### config.mk
export PLATFORM = asap7
export DESIGN_NAME = multi_pausable_clock_gen
export DESIGN_NICKNAME = d
export VERILOG_FILES = /design/src/rtl/clks_alot_p.sv /design/src/rtl/pausable_clock_channel.sv /design/src/rtl/multi_pausable_clock_gen.sv
export SDC_FILE = /design/constraint.sdc
export NUM_CORES = 1
export LEC_CHECK = 0
export ABC_AREA = 1
export BUFFER_PORTS_ARGS = -buffer_cell BUFx2_ASAP7_75t_R
export CAP_MARGIN = 5
export CORE_ASPECT_RATIO = 0.8
export CORE_UTILIZATION = 40
export CORNER = WC
export CTS_BUF_LIST = BUFx4_ASAP7_75t_R BUFx8_ASAP7_75t_R BUFx16f_ASAP7_75t_R
export DETAILED_ROUTE_END_ITERATION = 10
export SLEW_MARGIN = 40
export SYNTH_ARGS = -nofsm -noshare
export SYNTH_HDL_FRONTEND = slang
export SYNTH_SLANG_ARGS = --single-unit
### constraint.sdc
# times in ps, capacitances in fF
create_clock -name clk -period 1155 [get_ports clk]
set_input_delay 231 -clock clk [delete_from_list [all_inputs] [get_ports clk]]
set_output_delay 231 -clock clk [all_outputs]
set_load 5 [all_outputs]
### src/rtl/clks_alot_p.sv
// Shared types and defaults for the multi-channel pausable clock generator.
package clks_alot_p;

    localparam int unsigned DEFAULT_RATE_COUNTER_WIDTH = 16;
    localparam int unsigned LOCK_COUNT_WIDTH           = 4;

    typedef enum logic [1:0] {
        RUNNING,
        PAUSE_PENDING,
        PAUSED,
        RESUME_PENDING
    } pause_state_e;

    typedef struct packed {
        logic                                  pause_active;
        logic [DEFAULT_RATE_COUNTER_WIDTH-1:0] pause_duration;
        logic                                  locked;
    } channel_status_s;

    typedef struct packed {
        logic rise;
        logic fall;
    } channel_events_s;

endpackage

### src/rtl/pausable_clock_channel.sv
// One clock channel: half-period divider, lock counter, glitch-free pause FSM
// and pause-duration counter.
module pausable_clock_channel
    import clks_alot_p::*;
#(
    parameter int unsigned RATE_COUNTER_WIDTH = DEFAULT_RATE_COUNTER_WIDTH,
    parameter int unsigned LOCK_TOGGLES       = 2
) (
    input  logic                          clk,
    input  logic                          rst_n,
    input  logic                          clk_en,
    input  logic                          generation_en,
    input  logic                          init,
    input  logic                          starting_polarity,
    input  logic [RATE_COUNTER_WIDTH-1:0] half_period,
    input  logic                          pause_en,
    input  logic                          pause_polarity,
    output logic                          unpausable_clk,
    output logic                          pausable_clk,
    output channel_events_s               events,
    output logic                          pause_active,
    output logic [RATE_COUNTER_WIDTH-1:0] pause_duration,
    output logic                          locked
);

    localparam int unsigned W  = RATE_COUNTER_WIDTH;
    localparam int unsigned LW = LOCK_COUNT_WIDTH;

    pause_state_e    state_q, state_d;
    logic [W-1:0]    cnt_q, cnt_d;
    logic [W-1:0]    dur_d;
    logic [W-1:0]    terminal;
    logic [LW-1:0]   tcnt_q, tcnt_d;
    logic            unp_d, pau_d, active_d, locked_d, tog;
    channel_events_s events_d;

    // State and registered outputs advance only on enabled cycles.
    always_ff @(posedge clk or negedge rst_n) begin
        if (!rst_n) begin
            state_q        <= RUNNING;
            cnt_q          <= '0;
            tcnt_q         <= '0;
            unpausable_clk <= 1'b0;
            pausable_clk   <= 1'b0;
            events         <= '0;
            pause_active   <= 1'b0;
            pause_duration <= '0;
            locked         <= 1'b0;
        end else if (clk_en) begin
            state_q        <= state_d;
            cnt_q          <= cnt_d;
            tcnt_q         <= tcnt_d;
            unpausable_clk <= unp_d;
            pausable_clk   <= pau_d;
            events         <= events_d;
            pause_active   <= active_d;
            pause_duration <= dur_d;
            locked         <= locked_d;
        end else begin
            events         <= '0;
        end
    end

    always_comb begin
        state_d  = state_q;
        cnt_d    = cnt_q;
        tcnt_d   = tcnt_q;
        dur_d    = pause_duration;
        terminal = (half_period == '0) ? '0 : half_period - W'(1);
        tog      = generation_en && (cnt_q == terminal);
        unp_d    = unpausable_clk ^ tog;
        pau_d    = unp_d;

        if (generation_en) begin
            cnt_d = tog ? '0 : cnt_q + W'(1);
        end
        if (tog && (tcnt_q < LW'(LOCK_TOGGLES))) begin
            tcnt_d = tcnt_q + LW'(1);
        end

        // Pause decisions look at the pre-toggle level so held phases never shrink.
        case (state_q)
            RUNNING: begin
                if (pause_en) begin
                    if (pausable_clk == pause_polarity) begin
                        state_d = PAUSED;
                        pau_d   = pausable_clk;
                    end else begin
                        state_d = PAUSE_PENDING;
                    end
                end
            end
            PAUSE_PENDING: begin
                if (!pause_en) begin
                    state_d = RUNNING;
                end else if (tog && (unp_d == pause_polarity)) begin
                    state_d = PAUSED;
                end
            end
            PAUSED: begin
                pau_d = pause_polarity;
                if (!pause_en) begin
                    state_d = RESUME_PENDING;
                end
            end
            RESUME_PENDING: begin
                pau_d = pause_polarity;
                if (pause_en) begin
                    state_d = PAUSED;
                end else if (tog && (unp_d != pause_polarity)) begin
                    state_d = RUNNING;
                    pau_d   = unp_d;
                end
            end
            default: state_d = RUNNING;
        endcase

        if ((state_q == PAUSED) || (state_q == RESUME_PENDING)) begin
            dur_d = (pause_duration != '1) ? pause_duration + W'(1) : pause_duration;
        end
        if ((state_q == RESUME_PENDING) && (state_d == RUNNING)) begin
            dur_d = '0;
        end

        // Restart wins over every other event on the same cycle.
        if (init) begin
            state_d = RUNNING;
            cnt_d   = '0;
            tcnt_d  = '0;
            dur_d   = '0;
            unp_d   = starting_polarity;
            pau_d   = starting_polarity;
        end

        active_d      = (state_d == PAUSED) || (state_d == RESUME_PENDING);
        locked_d      = !init && generation_en && (tcnt_d >= LW'(LOCK_TOGGLES));
        events_d.rise = !init && pau_d && !pausable_clk;
        events_d.fall = !init && !pau_d && pausable_clk;
    end

endmodule

### src/rtl/multi_pausable_clock_gen.sv
// N independent pausable clock channels sharing a system clock and a common
// synchronous restart.
module multi_pausable_clock_gen
    import clks_alot_p::*;
#(
    parameter int unsigned NUM_CHANNELS       = 4,
    parameter int unsigned RATE_COUNTER_WIDTH = DEFAULT_RATE_COUNTER_WIDTH,
    parameter int unsigned LOCK_TOGGLES       = 2
) (
    input  logic                                       clk,
    input  logic                                       async_rst_n,
    input  logic                                       clk_en,
    input  logic [NUM_CHANNELS-1:0]                    generation_en_i,
    input  logic [NUM_CHANNELS-1:0]                    init_i,
    input  logic                                       sync_init_i,
    input  logic [NUM_CHANNELS-1:0]                    starting_polarity_i,
    input  logic [NUM_CHANNELS*RATE_COUNTER_WIDTH-1:0] half_period_i,
    input  logic [NUM_CHANNELS-1:0]                    pause_en_i,
    input  logic [NUM_CHANNELS-1:0]                    pause_polarity_i,
    output logic [NUM_CHANNELS-1:0]                    unpausable_clk_o,
    output logic [NUM_CHANNELS-1:0]                    pausable_clk_o,
    output logic [NUM_CHANNELS-1:0]                    rise_o,
    output logic [NUM_CHANNELS-1:0]                    fall_o,
    output logic [NUM_CHANNELS-1:0]                    pause_active_o,
    output logic [NUM_CHANNELS*RATE_COUNTER_WIDTH-1:0] pause_duration_o,
    output logic [NUM_CHANNELS-1:0]                    locked_o
);

    localparam int unsigned W = RATE_COUNTER_WIDTH;

    channel_events_s events [NUM_CHANNELS];

    for (genvar c = 0; c < NUM_CHANNELS; c++) begin : g_channel
        pausable_clock_channel #(
            .RATE_COUNTER_WIDTH (W),
            .LOCK_TOGGLES       (LOCK_TOGGLES)
        ) u_channel (
            .clk               (clk),
            .rst_n             (async_rst_n),
            .clk_en            (clk_en),
            .generation_en     (generation_en_i[c]),
            .init              (init_i[c] | sync_init_i),
            .starting_polarity (starting_polarity_i[c]),
            .half_period       (half_period_i[c*W +: W]),
            .pause_en          (pause_en_i[c]),
            .pause_polarity    (pause_polarity_i[c]),
            .unpausable_clk    (unpausable_clk_o[c]),
            .pausable_clk      (pausable_clk_o[c]),
            .events            (events[c]),
            .pause_active      (pause_active_o[c]),
            .pause_duration    (pause_duration_o[c*W +: W]),
            .locked            (locked_o[c])
        );

        assign rise_o[c] = events[c].rise;
        assign fall_o[c] = events[c].fall;
    end

endmodule

==> out/summary.txt, run 1 <==
Worst Path Required - 1230 ps
Sw Share - 38.6%
Pre-CTS setup slack - 71.2 ps
Pwr per Cell Area - 1320 nW/um^2
HP Class - reg -> reg
MaxCap Viol Count - 0
Worst setup margin - 180 ps
H-Tree Depth - 4
Compound-Gate Fraction of Synth Area - 19.0%
Wire length per cell - 1.98 um
Final Max Slew Viols - 0
Worst R2R End - g_channel[1].u_channel.pause_duration[1]
Worst hold stages - 1
#FFs+latches synth - 172
Ant diodes - 0
Adder-cell area share of the yosys netlist - 0%
LEAKAGE - 2.85 uW
Post-CTS Setup Inserts - 0
Final global-route overflow total - 0
Final min period - 975 ps
Crit. End Element - register
Slowest CP cell - NAND3x2
Routed Antenna Nets - 0
Core area - 602 sq um
Post-Syn Area per Cell - 0.120 sq um
Total track usage - 8.79%
Register area share after synthesis - 26.7%
CP Launch Type - primary input
DR vias - 17400
Final hold vios - 0
Crit path kind - in -> reg
Global-route wire length before repair - 8.20 mm
CP Cell Sequence - BUFx2 -> NOR2x2 -> NAND2x2 -> NOR2x2 -> NAND3x2 -> OAI21x1 -> NAND2x1 -> INVx1 -> OAI21x1 -> NOR2x1 -> NAND2x1 -> NOR3x1 -> OAI21x1 -> AOI21x1 -> AOI21x1 -> NOR2x1 -> AOI21x1 -> BUFx2 -> AND2x2 -> NAND2x2 -> NAND2x2
Worst Hold End - g_channel[1].u_channel.locked
R2R cell count - 20
Post-synth ARST share - 100%
Comb pwr share - 31.8%
Mapped Cells - 2037
Synth Cell Area - 244 sq um
Die outline width - 29.6 um
Worst skew pair latency - 119 ps
CP peak stage delay - 97 ps
Actual slew at the worst max-slew pin - 179 ps
CTS max path bufs - 2
Final cycle utilization of the critical path - 84.4%
XOR/XNOR share of the synthesized area - 9.66%
Area Overhead vs Synth - 12.7%
Fillers - 3149
CTS tree - done
TritonCTS buffer count - 17
Clock Pin Slew Worst Setup and Hold Paths - 21 ps
Peak supply drop - 0.973 mV
Net Sw Power - 140 uW
Top_reg_cell synth - DFFASRHQNx1
RSZ-0062 raised after global routing - no
Initial core utilization - 40.5%
Fraction of layout cells with a size suffix above 1 - 23.2%
Clock power share - 42.1%
Iteration count of the initial detailed-routing pass - 4
Num rows - 81
Routed WL - 5.09 mm
Achievable Freq - 1030 MHz
Fin Clk Skew - 10.8 ps
Die height - 24.1 um
Iteration-0 DRC Markers - 300
Part of the power in registers - 26.1%
Post-detail-place hpwl - 4.12 mm
Rel. slew slack - 44.1%
Multi-input logic area - 156 sq um
Post-CTS Resized - 0
Reg2Reg Setup Slack - 343 ps
Status - finished, final reports clean
Internal Pwr Total - 220 uW
CP arrival - 1049 ps
Die area - 713 sq um
Critical R2R Launch - g_channel[1].u_channel.pause_duration[0]
Setup TNS - 0 ps
Largest family of logic cells by synthesized area - simple AND/OR/NAND/NOR gates
Vias per inst - 6.76
Hold Path Origin - g_channel[1].u_channel.locked
Post-cts hold buffer count - 0
# DRC - 0
Gpl congestion - 0.570
Register cell area after layout - 65.2 sq um
Vias in the first global route - 16400
Maximum fanout along the worst path - 17
CTS Root Buffer Type - BUFx8
Largest net degree at the start of global routing - 71
Final setup fails - 0
Netlist cell types - 38
Simple-Gate Fraction of Synth Area - 35.5%
Port Buf Inserts - 175
Total of warnings raised by yosys - 1
Clock sink count - 172
Number of top-level pins - 176
Nets@finish - 2445
==> kinds of logic (layout without fill, tap and decap cells) <==
kind of cell / count (synthesis) / in the layout
simple gates: 877 / 877
buf+inv: 431 / 593
compound gates: 409 / 409
flops: 172 / 172
xor+xnor: 147 / 147
other cells: 1 / 172
==> power by group through the flow <==
stage	combinational, uW	clock, uW	sequential (uW)
2_1_floorplan	95.0	0	94.9
3_3_place_gp	113	0	96.4
3_5_place_dp	115	0	96.5
4_1_cts	115	156	94.7
5_1_grt	121	160	95.2
6_report	115	153	94.7
==> worst max-delay path by stage <==
stage                            startpoint                                  endpoint  cells after the start
after detailed placement  half_period_i[16]  g_channel[1].u_channel.pause_duration[1]                     21
after floorplan           half_period_i[13]  g_channel[0].u_channel.pause_duration[9]                     22
after CTS                 half_period_i[16]  g_channel[1].u_channel.pause_duration[1]                     21
after global placement    half_period_i[16]  g_channel[1].u_channel.pause_duration[8]                     21
after global routing      half_period_i[16]  g_channel[1].u_channel.pause_duration[1]                     21
final                     half_period_i[16]  g_channel[1].u_channel.pause_duration[9]                     21
==> synthesized netlist by cell type, types with 13 or more instances <==
cell | n | area [sq um]
AO32x1 | 13 | 1.52
DFFASRHQNx1 | 172 | 65.2
NOR2x1 | 240 | 21.0
AND2x2 | 82 | 7.17
XNOR2x2 | 20 | 3.21
NOR3x1 | 28 | 4.49
AOI21x1 | 88 | 10.3
AND3x1 | 75 | 6.56
NAND2x2 | 26 | 3.79
OAI21x1 | 193 | 22.5
XOR2x2 | 127 | 20.4
NAND3x1 | 67 | 10.7
OR3x1 | 24 | 2.10
AO21x1 | 67 | 5.86
INVx1 | 342 | 15.0
NAND2x1 | 298 | 26.1
OA21x2 | 17 | 1.74
BUFx2 | 64 | 4.67
==> state kept, by name, summed over array words and instances, names as in the netlist <==
signal                              flops
g_channel.u_channel.cnt_q              64
g_channel.u_channel.pause_duration     64
g_channel.u_channel.tcnt_q             16
g_channel.u_channel.events              8
g_channel.u_channel.state_q             7
g_channel.u_channel.locked              4
g_channel.u_channel.pausable_clk        4
g_channel.u_channel.unpausable_clk      4
g_channel.u_channel.pause_active        1
==> stage by stage <==
stage	hold slack [ps]	util, %	instances	total power, uW	area [sq um]
5_1_grt	88.5	45.7	2573	377	275
3_5_place_dp	83.1	44.4	2538	211	267
3_3_place_gp	83.8	44.0	2526	209	265
4_1_cts	83.8	45.6	2570	366	274
2_1_floorplan	79.9	-	2208	190	251
6_report	83.7	45.7	2573	363	275
==> per-layer routing <==
metal / vias up / GRT usage [%] / routed length, um
M5: 0 / 2.47 / 168
M7: - / 0 / 0
M4: 126 / 2.20 / 387
M1: 6862 / - / -
M3: 694 / 16.1 / 2290
M6: 0 / 0 / 0
M2: 9715 / 22.6 / 2240
==> critical path, delay by kind of cell <==
family,cells,cell delay (ps)
simple gates,12,493
compound gates,6,200
buf+inv,3,118
==> cell type report <==
cell class	instances	share of cell area, %
clock buffer	19	2.06
clock inverter	13	0.567
sequential	172	23.7
timing repair buffer	212	6.30
tap	203	2.15
tie	172	2.74
inverter	349	5.61
multi-input combinational	1433	56.9
==> cells in the final DEF, fill, tap and decap left out, types with 24 or more instances in the layout <==
master	Yosys	final
AND2x2	82	82
XOR2x2	127	127
NAND2x1	298	298
NAND3x1	67	67
OAI21x1	193	193
NOR3x1	28	28
TIEHIx1	1	172
AND3x1	75	75
AO21x1	67	67
DFFASRHQNx1	172	172
AOI21x1	88	88
OR3x1	24	24
NAND2x2	26	26
NOR2x1	240	240
BUFx2	64	190
INVx1	342	339
No activity file was read; power rests on OpenSTA's default activity.
==> inputs of run 2 (changes only) <==
Clock period 1155 ps to 960 ps, I/O delays scaled along.
==> out/summary.txt, run 2 (synthesis results as in run 1) <==
Status - finished, final reports clean
Buf/Inv on CP - 4 (+1)
Largest delay share family, worst path - simple AND/OR/NAND/NOR gates
CTS tree - done
Ant diodes - 0 (unchanged)
DR vias - 17400 (-0.12%)
Wire length per cell - 1.95 um (-1.6%)
Worst Path Required - 1034 ps (-196 ps)
MaxCap Viol Count - 0 (unchanged)
Pwr Total - 437 uW (+21%)
Multi-input logic area - 156 sq um (unchanged)
CP Cell Sequence - BUFx2 -> NOR2x2 -> NAND2x2 -> NOR2x2 -> BUFx2 -> NAND2x2 -> INVx1 -> OAI21x1 -> NOR2x1 -> OAI21x1 -> NOR2x1 -> NAND2x2 -> NOR3x1 -> OAI21x1 -> AOI21x1 -> NOR2x1 -> NOR3x1 -> AOI21x1 -> BUFx3 -> AND2x2 -> NAND2x2 -> NAND2x2
Gpl congestion - 0.577 (+1.2%)
Fillers - 3152 (+0.095%)
Setup TNS - 0 ps (unchanged)
Clock Pin Slew Worst Setup and Hold Paths - 21 ps (about the same)
RSZ-0062 raised after global routing - no
Routed WL - 5.05 mm (-0.75%)
Largest regs - g_channel.u_channel.cnt_q (64), g_channel.u_channel.pause_duration (64), g_channel.u_channel.tcnt_q (16)
Post-detail-place hpwl - 4.09 mm (-0.68%)
Final min period - 870 ps
Area Overhead vs Synth - 13.8%
Die area - 713 sq um (unchanged)
Iteration-0 DRC Markers - 295 (-1.7%)
HP Class - in -> async
H-Tree Depth - 4 (unchanged)
Num rows - 81 (unchanged)
Final hold vios - 0 (unchanged)
Fraction of layout cells with a size suffix above 1 - 24.0% (+0.74 points)
Peak supply drop - 1.22 mV (+26%)
Register cell area after layout - 65.2 sq um (unchanged)
CP arrival - 944 ps (-106 ps)
Global-route wire length before repair - 8.10 mm (-1.2%)
Most frequent cells in the layout - 339 x INVx1, 298 x NAND2x1, 240 x NOR2x1
Vias per inst - 6.69 (-1.0%)
Slowest CP cell - BUFx3
Post-CTS Resized - 0 (unchanged)
Core area - 602 sq um (unchanged)
Final cycle utilization of the critical path - 90.6%
Clock sink count - 172 (unchanged)
Crit path kind - in -> reg
Iteration count of the initial detailed-routing pass - 4 (unchanged)
CP peak stage delay - 58 ps (-39 ps)
Initial core utilization - 40.5% (unchanged)
Die outline width - 29.6 um (unchanged)
Final global-route overflow total - 0 (unchanged)
Achievable Freq - 1150 MHz
Actual slew at the worst max-slew pin - 170 ps (-8.84 ps)
Nets@finish - 2468 (+0.94%)
CP Launch Type - primary input
Port Buf Inserts - 175 (unchanged)
LEAKAGE - 2.88 uW (+1.2%)
CTS Root Buffer Type - BUFx8
# DRC - 0 (unchanged)
Most frequent CP cell - NAND2x2
Routed Antenna Nets - 0 (unchanged)
Post-CTS Setup Inserts - 0 (unchanged)
Pwr per Cell Area - 1580 nW/um^2 (+19%)
Vias in the first global route - 16600 (+0.84%)
Fin Clk Skew - 11.0 ps (+0.231 ps)
Number of top-level pins - 176 (unchanged)
Post-cts hold buffer count - 0 (unchanged)
CTS max path bufs - 2 (unchanged)
Worst skew pair latency - 120 ps (about the same)
Final Max Slew Viols - 0 (unchanged)
Rel. slew slack - 46.9% (+2.8 points)
Largest net degree at the start of global routing - 72 (+1.4%)
Most common cell after layout, fill and taps aside - INVx1
Die height - 24.1 um (unchanged)
Crit. End Element - register
Final setup fails - 0 (unchanged)
Maximum fanout along the worst path - 12 (-5)
Total track usage - 8.72% (-0.071 points)
TritonCTS buffer count - 17 (unchanged)
==> run 2: path summary, 6_finish.rpt <==
path | from | endpoint | slack, ps | depth (start not counted)
worst min-delay path | async_rst_n | g_channel[2].u_channel.unpausable_clk | 80 | 1
worst max-delay path | half_period_i[16] | g_channel[1].u_channel.pause_duration[13] | 90 | 22
worst min register to register | g_channel[1].u_channel.locked | g_channel[1].u_channel.locked | 86 | 1
worst max register to register | g_channel[2].u_channel.pause_duration[0] | g_channel[2].u_channel.pause_duration[6] | 179 | 17
max in group asynchronous | async_rst_n | g_channel[3].u_channel.cnt_q[8] | 645 | 3
min in group clk | g_channel[1].u_channel.locked | g_channel[1].u_channel.locked | 86 | 1
==> run 2: routing by layer <==
metal  wire length (um)  vias to the layer above  global-route usage (%)
M5                  137                        4                    2.18
M1                    -                     6908                       -
M2                 2230                     9603                    22.2
M7                    4                        -                       0
M3                 2270                      725                    16.0
M6                    0                        2                       0
M4                  419                      134                    2.64
==> run 2: report_power, final <==
group | internal, uW | switching, uW
Combinational | 54.4 | 82.3
Clock | 104 | 80.2
Sequential | 105 | 8.17
Total | 264 | 171
==> run 2: worst reg2reg max path: stages, from the launching register on <==
cell and delay (ps):
DFFASRHQNx1 116, NOR2x1 36, NAND2x1 24, OR2x2 43
NOR2x1 26, NAND2x1 26, NOR2x1 29, NAND2x1 26
NOR2x1 29, NAND2x1 30, OR4x1 71, NOR2x1 33
NAND2x1 22, OA21x2 83, AOI21x1 58, BUFx6f 53
NAND2x1 25, NAND2x1 18
==> run 2: layout make-up <==
| class | count | share of cell area (%) |
|---|---|---|
| tie cells | 172 | 2.71 |
| multi-input cells | 1433 | 56.3 |
| flip-flops and latches | 172 | 23.5 |
| well taps | 203 | 2.13 |
| clock inverters | 14 | 0.992 |
| repair buffers | 235 | 6.84 |
| inverters | 349 | 5.56 |
| clock buffers | 18 | 1.97 |
==> run 2: metrics by stage <==
stage	hold WS (ps)	instance area (sq um)	util, %	setup slack [ps]	cells
floorplan	79.9	251	-	26.4	2208
detailed placement	86.2	269	44.6	-24.9	2561
finish	79.7	278	46.1	89.9	2596
global route	70.8	278	46.1	57.1	2596
global placement	83.7	268	44.5	-6.10	2557
CTS	86.1	277	46.0	93.9	2593
